### src/rtl/tqvp_jnms_pdm_tx.sv
// TinyQV PCM-to-PDM transmitter: CPU-fed sample FIFO driving a first-order
// delta-sigma modulator that emits PDM clock and data on uo_out.
module tqvp_jnms_pdm_tx #(
  parameter int FIFO_DEPTH = 4
) (
  input  logic        clk,
  input  logic        rst_n,
  input  logic [7:0]  ui_in,
  output logic [7:0]  uo_out,
  input  logic [5:0]  address,
  input  logic [31:0] data_in,
  input  logic [1:0]  data_write_n,
  input  logic [1:0]  data_read_n,
  output logic [31:0] data_out,
  output logic        data_ready,
  output logic        user_interrupt
);

  localparam int AW = (FIFO_DEPTH > 1) ? $clog2(FIFO_DEPTH) : 1;
  localparam int FW = AW + 1;
  localparam logic [FW-1:0] FULL = FW'(FIFO_DEPTH);
  localparam logic [FW-1:0] HALF = FW'(FIFO_DEPTH / 2);

  logic              en_q, en_d, irq_en_q, irq_en_d;
  logic [7:0]        clkp_q, clkp_d, osr_q, osr_d;
  logic [7:0]        phase_q, phase_d, bitcnt_q, bitcnt_d;
  logic [15:0]       acc_q, acc_d, cur_q, cur_d;
  logic              pclk_q, pclk_d, pdat_q, pdat_d;
  logic              ovf_q, ovf_d, udf_q, udf_d, irq_q, irq_d;
  logic [FW-1:0]     fill_q, fill_d;
  logic [AW-1:0]     rptr_q, rptr_d, wptr_q, wptr_d;
  logic [FIFO_DEPTH-1:0][15:0] mem_q;

  logic        wr_en, ctrl_we, clkp_we, osr_we, push_req, rd_clr, flush, run;
  logic        step, pop_req, pop_ok, push_ok;
  logic [7:0]  per;
  logic [8:0]  osr_eff, bit_nxt;
  logic [15:0] sample, u;
  logic [16:0] s;

  assign wr_en    = (data_write_n != 2'b11);
  assign ctrl_we  = wr_en && (address == 6'h00);
  assign clkp_we  = wr_en && (address == 6'h04);
  assign push_req = wr_en && (address == 6'h08);
  assign osr_we   = wr_en && (address == 6'h0C);
  assign rd_clr   = (data_read_n == 2'b10) && (address == 6'h08);
  assign flush    = ctrl_we && data_in[3];
  // A write that clears enable stops the modulator in that same cycle.
  assign run      = en_q && !(ctrl_we && !data_in[0]);

  assign per     = (clkp_q < 8'd2) ? 8'd2 : clkp_q;
  assign osr_eff = (osr_q == 8'd0) ? 9'd256 : {1'b0, osr_q};
  assign bit_nxt = {1'b0, bitcnt_q} + 9'd1;
  assign step    = run && (phase_q == 8'd0);
  assign pop_req = step && (bitcnt_q == 8'd0);
  assign pop_ok  = pop_req && (fill_q != '0);
  // A pop in the same cycle frees a slot for a push into a full FIFO.
  assign push_ok = push_req && !flush && ((fill_q != FULL) || pop_ok);
  assign sample  = pop_ok ? mem_q[rptr_q] : cur_q;
  assign u       = sample ^ 16'h8000;
  assign s       = {1'b0, acc_q} + {1'b0, u};

  always_comb begin
    en_d     = en_q;
    irq_en_d = irq_en_q;
    clkp_d   = clkp_q;
    osr_d    = osr_q;
    if (ctrl_we) begin
      en_d     = data_in[0];
      irq_en_d = data_in[1];
    end
    if (clkp_we) clkp_d = data_in[7:0];
    if (osr_we)  osr_d  = data_in[7:0];

    phase_d  = '0;
    bitcnt_d = '0;
    acc_d    = '0;
    pclk_d   = 1'b0;
    pdat_d   = 1'b0;
    cur_d    = cur_q;
    if (run) begin
      phase_d  = (phase_q == per - 8'd1) ? 8'd0 : phase_q + 8'd1;
      pclk_d   = (phase_q < (per >> 1));
      bitcnt_d = bitcnt_q;
      acc_d    = acc_q;
      pdat_d   = pdat_q;
      if (step) begin
        cur_d    = sample;
        bitcnt_d = (bit_nxt == osr_eff) ? 8'd0 : bit_nxt[7:0];
        acc_d    = s[15:0];
        pdat_d   = s[16];
      end
    end

    if (flush) begin
      fill_d = '0;
      rptr_d = '0;
      wptr_d = '0;
    end else begin
      fill_d = fill_q + FW'(push_ok) - FW'(pop_ok);
      rptr_d = rptr_q + AW'(pop_ok);
      wptr_d = wptr_q + AW'(push_ok);
    end

    // Sticky flags: a set in the clearing cycle still lands.
    ovf_d = (rd_clr ? 1'b0 : ovf_q) | (push_req && !push_ok && !flush);
    udf_d = (rd_clr ? 1'b0 : udf_q) | (pop_req && (fill_q == '0));
    irq_d = irq_en_q && (fill_q <= HALF);
  end

  always_ff @(posedge clk) begin
    if (!rst_n) begin
      en_q     <= 1'b0;
      irq_en_q <= 1'b0;
      clkp_q   <= '0;
      osr_q    <= '0;
      phase_q  <= '0;
      bitcnt_q <= '0;
      acc_q    <= '0;
      cur_q    <= '0;
      pclk_q   <= 1'b0;
      pdat_q   <= 1'b0;
      ovf_q    <= 1'b0;
      udf_q    <= 1'b0;
      irq_q    <= 1'b0;
      fill_q   <= '0;
      rptr_q   <= '0;
      wptr_q   <= '0;
    end else begin
      en_q     <= en_d;
      irq_en_q <= irq_en_d;
      clkp_q   <= clkp_d;
      osr_q    <= osr_d;
      phase_q  <= phase_d;
      bitcnt_q <= bitcnt_d;
      acc_q    <= acc_d;
      cur_q    <= cur_d;
      pclk_q   <= pclk_d;
      pdat_q   <= pdat_d;
      ovf_q    <= ovf_d;
      udf_q    <= udf_d;
      irq_q    <= irq_d;
      fill_q   <= fill_d;
      rptr_q   <= rptr_d;
      wptr_q   <= wptr_d;
    end
  end

  always_ff @(posedge clk) begin
    if (push_ok) mem_q[wptr_q] <= data_in[15:0];
  end

  always_comb begin
    data_out = '0;
    case (address)
      6'h00:   data_out = {30'b0, irq_en_q, en_q};
      6'h04:   data_out = {24'b0, clkp_q};
      6'h08:   data_out = {22'b0, 8'(fill_q), ovf_q, udf_q};
      6'h0C:   data_out = {24'b0, osr_q};
      default: data_out = '0;
    endcase
  end

  assign uo_out         = {5'b0, pdat_q, pclk_q, 1'b0};
  assign data_ready     = 1'b1;
  assign user_interrupt = irq_q;

  logic unused_ok;
  assign unused_ok = &{1'b0, ui_in, data_in[31:16]};

endmodule

### config.mk
export PLATFORM = asap7
export DESIGN_NAME = tqvp_jnms_pdm_tx
export DESIGN_NICKNAME = d
export VERILOG_FILES = /design/src/rtl/tqvp_jnms_pdm_tx.sv
export SDC_FILE = /design/constraint.sdc
export NUM_CORES = 1
export LEC_CHECK = 0
export BUFFER_PORTS_ARGS = -buffer_cell BUFx2_ASAP7_75t_R
export CAP_MARGIN = 10
export CORE_MARGIN = 1
export CORE_UTILIZATION = 42
export CORNER = BC
export CTS_BUF_LIST = BUFx4_ASAP7_75t_R BUFx8_ASAP7_75t_R BUFx16f_ASAP7_75t_R
export DETAILED_ROUTE_END_ITERATION = 6
export GPL_TIMING_DRIVEN = 0
export PLACE_DENSITY = 0.63
export SYNTH_ARGS = -nofsm -noshare
export SYNTH_HDL_FRONTEND = slang
export SYNTH_SLANG_ARGS = --single-unit
### constraint.sdc
# times in ps, capacitances in fF
create_clock -name clk -period 699 [get_ports clk]
set_input_delay 209.7 -clock clk [delete_from_list [all_inputs] [get_ports clk]]
set_output_delay 209.7 -clock clk [all_outputs]
set_load 3 [all_outputs]
Word-level counts from Yosys, hierarchy flattened
Cells that the tools add are included.
W data, S select, Z words.
{ "word_totals": {"ff_bits": 142, "out_inout_bits": 42} }
{ "classes": {"n_addsub": 8, "order_cmp": 6, "n_eq_ne": 8, "n_mux": 12, "bitwise_logic": 5, "reduce_logical": 33} }
{ "ops": {"columns": ["cell", "count"], "rows": [
  ["$bwmux W64", 1],
  ["$mux W16", 3],
  ["$bmux W16 S2", 1],
  ["$demux W16 S2", 1],
  ["$pmux W8 S4", 1],
  ["$logic_not A8 Y1", 3],
  ["$logic_and A1 B1 Y1", 18],
  ["$add A16 B16 Y17", 1],
  ["$mux W8", 2],
  ["$eq A6 B4 Y1 const B", 2],
  ["$add A8 B1 Y9 const B", 1],
  ["$eq A9 B9 Y1", 1],
  ["$mux W9", 1],
  ["$add A8 B1 Y8 const B", 1],
  ["$eq A8 B8 Y1", 1],
  ["$lt A8 B2 Y1 const B", 1],
  ["$lt A8 B7 Y1", 1],
  ["$sub A8 B1 Y8 const B", 1],
  ["$eq A6 B3 Y1 const B", 1],
  ["$logic_not A6 Y1", 1],
  ["$lt A2 B3 Y1 const B", 2],
  ["$add A2 B1 Y2", 2],
  ["$logic_not A1 Y1", 4],
  ["$reduce_and A2 Y1", 2],
  ["other kinds (15)", 19]
]} }

Depth between registers and ports, before layout
{ "depth": {"ltp_word": 14, "ltp_mapped": 19} }

Worst setup path after synthesis
Ideal clock, no wire load.
{ "synth_timing": {"path_type": "input -> register", "from": "in address[5]", "to": "reg acc_q[8]", "t_arrival_ps": 622.6, "required_ps": 684.0, "slack_ps": 61.5, "cell_stages": 19, "path_buffers": 4, "path_cell_list": "OR4x1 > BUFx3 > OR5x1 > BUFx6f > NAND3x2 > BUFx2 > BUFx2 > OAI21x1 > FAx1 > INVx1 > NAND2x1 > AO31x2 > OA211x2 > OA31x2 > AO31x2 > AO21x1 > XOR2x2 > AND4x1 > OR2x2"} }
{ "synth_between": {"elab_chain_cells": 10, "elab_cells_between_ends": 11, "classes_between": "add/sub: 1; mux: 1; reduce/logical: 9"} }
{ "synth_rtl": {"columns": ["item", "line", "text"], "rows": [
  ["from (decl)", "10", "input logic [5:0] address,"],
  ["$logic_not A6 Y1 (*)", "42", "assign ctrl_we = wr_en && (address == 6'h00);"],
  ["$logic_and A1 B1 Y1 (*)", "42", null],
  ["$logic_and A1 B1 Y1 (*)", "49", "assign run = en_q && !(ctrl_we && !data_in[0]);"],
  ["$logic_not A1 Y1 (*)", "49", null],
  ["$logic_and A1 B1 Y1 (*)", "49", null],
  ["$logic_and A1 B1 Y1", "54", "assign step = run && (phase_q == 8'd0);"],
  ["$logic_and A1 B1 Y1", "55", "assign pop_req = step && (bitcnt_q == 8'd0);"],
  ["$logic_and A1 B1 Y1", "56", "assign pop_ok = pop_req && (fill_q != '0);"],
  ["$mux W16", "59", "assign sample = pop_ok ? mem_q[rptr_q] : cur_q;"],
  ["$add A16 B16 Y17", "61", "assign s = {1'b0, acc_q} + {1'b0, u};"],
  ["to (signal assigned)", "119", "acc_q <= '0;"],
  ["to (signal assigned)", "136", "acc_q <= acc_d;"],
  ["to (decl)", "27", "logic [15:0] acc_q, acc_d, cur_q, cur_d;"]
]} }
Every way passes the cells marked *; elsewhere a longest branch is shown, timed or not.
A chain may end at the register's enable or synchronous reset.

Worst setup path in the final report
{ "layout_timing": {"from": "in address[5]", "to": "reg acc_q[12]"} }
Same word-level chain as after synthesis.

==> impl_metrics.ini <==
[timing]
setup_viol = 0
period_share = 0.874
slew_headroom = 0.739
finClkSkew_ps = 7.23
tightest_slew_ps = 83.5
finalMaxSlewViolations = 0
holdWs_ps = 36.6
fmax_mhz = 1640
rsz0062_at_grt = false
fin_crit_ps = 611
final.setup.tns_ps = 0
hold_viol = 0

[synth]
ys_warn_count = 1
yosys_most_used_dff = DFFHQNx1
synth_seq_cells = 142
synth.avg_cell_area_um2 = 0.127
yosysUniqueCellTypes = 45
syn-cell-area_um2 = 129
ys_async_sr_fraction = 0
yosysSeqAreaShare = 0.322
synthCells = 1010

[clock_network]
root_buffer = BUFx4
cts_hold_buf = 0
clock-sinks = 142
numCtsBuffers = 17
tritoncts = done
cts_setup_buffers = 0
clkTransAtPathRegs_ps = 13
ctsResizeCount = 0
clock_latency_ps = 82
htreeDepth = 4
clockBufferDepth = 2

[final_layout]
finalNetCount = 1149
mostFrequentLayoutCell = DFFHQNx1
final_cell_area_um2 = 145
antenna_cells = 0
utilization = 0.479
drive_above_1_share = 0.441
area_growth_pct = 12.4
fillers = 1593
mostFrequentLayoutCells = 142 x DFFHQNx1, 126 x BUFx2, 87 x INVx1

[floorplanning]
pin_count = 94
placement_rows = 64
chipHeight_um = 19.5
core_um2 = 301
start_util = 0.427
dieArea_um2 = 380
die_x_um = 19.5

[worst_setup_path]
r2r_setup_slack_ps = 219
worstRegToRegCells = 19
endpoint_kind = flop
r2r_end = pdat_q
crit_slowest_cell = OR5x1
critPathMaxFanout = 10
start_kind = primary input
crit_required_ps = 763
crit_chain = BUFx2 > OR4x1 > BUFx3 > OR5x1 > BUFx6f > NAND3x2 > BUFx2 > BUFx2 > OAI21x1 > FAx1 > INVx1 > NAND2x1 > AO31x2 > OA211x2 > OA31x2 > AO31x2 > AO21x1 > OR4x1 > AND5x1 > AO31x2
rr_startpoint = bitcnt_q[1]
critPathMaxStageDelay_ps = 37
critical_path_class = primary input to flop
crit_arrival_ps = 674

[pwr]
peakVddDrop_mv = 2.55
p_leak_nw = 101
seqPwrFrac = 0.392
power_switching_mw = 0.209
p_int_mw = 0.629
powerDensity_nw_per_um2 = 5800
power.share.clock = 0.526
p_sw_frac = 0.249
pwr-share-comb = 0.081

[global_routing]
grt_first_pass_wirelength_um = 4190
first_global_vias = 7995
grt_overflow = 0
grt_max_degree = 17
grt_usage = 0.0877

[drt]
vias = 8956
dr.first_iter.drc_count = 169
ant_nets = 0
drtPass1Iterations = 4
post_drt_wl_per_cell_um = 2.22
via_per_inst = 7.25
post-route-drc-count = 0
drt-total-wl_um = 2740

[job]
maxCapViolations = 0

[placement]
place_area_um2 = 136
hpwl_um = 2040
io_buffers = 37
gp_congestion = 0.549

[worst_hold_path]
min_to = mem_q[6]
whs_path_depth = 1
hold_path_class = flop to flop
min-delay-start = mem_q[6]

[outcome]
status = completed
==> synth_stat cells (3+ instances only) <==
library cell / instances / area (um2)
OAI21x1: 20 / 2.33
AND5x1: 6 / 0.700
NOR2x1: 49 / 4.29
OA22x2: 3 / 0.437
OA21x2: 56 / 5.72
OAI22x1: 4 / 0.583
INVx1: 87 / 3.81
OA211x2: 51 / 5.95
BUFx2: 89 / 6.49
AOI21x1: 18 / 2.10
DFFHQNx1: 142 / 41.4
OA31x2: 5 / 1.09
AO31x2: 25 / 5.83
AND4x1: 20 / 2.04
OR5x1: 3 / 0.350
NAND3x1: 5 / 0.802
OR3x1: 24 / 2.10
NAND2x1: 72 / 6.30
MAJx2: 15 / 1.97
OR2x2: 34 / 2.97
XOR2x2: 10 / 1.60
AO21x1: 69 / 6.04
AO211x2: 12 / 2.80
AND2x2: 71 / 6.21
AO221x1: 3 / 0.437
BUFx3: 7 / 0.612
OR4x1: 11 / 1.12
AND3x1: 47 / 4.11
XNOR2x2: 33 / 5.29
==> power by group through the flow <==
stage          sequential (mW)  combinational (mW)  clock (mW)
3_3_place_gp             0.339              0.0679           0
3_5_place_dp             0.339              0.0681           0
5_1_grt                  0.329              0.0713       0.455
2_1_floorplan            0.338              0.0567           0
4_1_cts                  0.329              0.0684       0.445
6_report                 0.329              0.0683       0.441
==> worst max-delay path: cells and delay by family <==
kind | cells | cell delay [ps]
buffers and inverters | 6 | 135
AOI/OAI and AO/OA | 7 | 141
adders and majority gates | 1 | 37
and+or+nand+nor | 6 | 142
==> kinds of logic after synthesis <==
logic type,Yosys count,share of synthesized area
flops,142,0.322
xor+xnor,43,0.0536
simple gates,345,0.247
fa+ha+maj,17,0.0185
compound gates,275,0.270
buf+inv,186,0.0889
other cells,2,0.000680
==> how the worst max path moves through the flow <==
| stage | start | to | slack, ps |
|---|---|---|---|
| 2_1_floorplan | address[5] | acc_q[8] | 61 |
| 3_3_place_gp | address[5] | acc_q[8] | 13 |
| 3_5_place_dp | address[5] | acc_q[8] | 10 |
| 4_1_cts | address[5] | acc_q[8] | 91 |
| 5_1_grt | address[5] | acc_q[8] | 75 |
| 6_report | address[5] | acc_q[12] | 88 |
==> per-stage QoR <==
| stage | power (mW) | cells | setup WS, ps |
|---|---|---|---|
| final | 0.839 | 1236 | 88.0 |
| after global routing | 0.856 | 1236 | 75.2 |
| after CTS | 0.843 | 1236 | 90.8 |
| after detailed placement | 0.407 | 1204 | 10.5 |
| after global placement | 0.407 | 1204 | 13.2 |
| after floorplan | 0.395 | 1039 | 61.5 |
==> sequential cells by signal, summed over array words and instances (netlist names), 3 cells and up <==
name,count
osr_q,8
mem_q,64
fill_q,3
clkp_q,8
bitcnt_q,8
phase_q,8
cur_q,16
acc_q,16
==> cell type report <==
class                      count  area [um2]  share of cell area
tie                           31        1.36             0.00938
inverter                      87        3.81              0.0263
clock buffer                  20        6.05              0.0419
clock inverter                12        2.14              0.0148
sequential                   142        41.4               0.287
buffer                        99        7.63              0.0528
multi-input combinational    680        75.7               0.524
tap                          128        3.73              0.0258
timing repair buffer          37        2.70              0.0187
==> layer usage <==
metal	routed length, um	GRT usage	up-vias
M7	0	0	-
M4	171	0.0186	63
M5	61	0.0232	0
M2	1250	0.220	4936
M1	-	-	3568
M3	1260	0.166	389
M6	0	0	0
(Power assumes the default switching activity.)
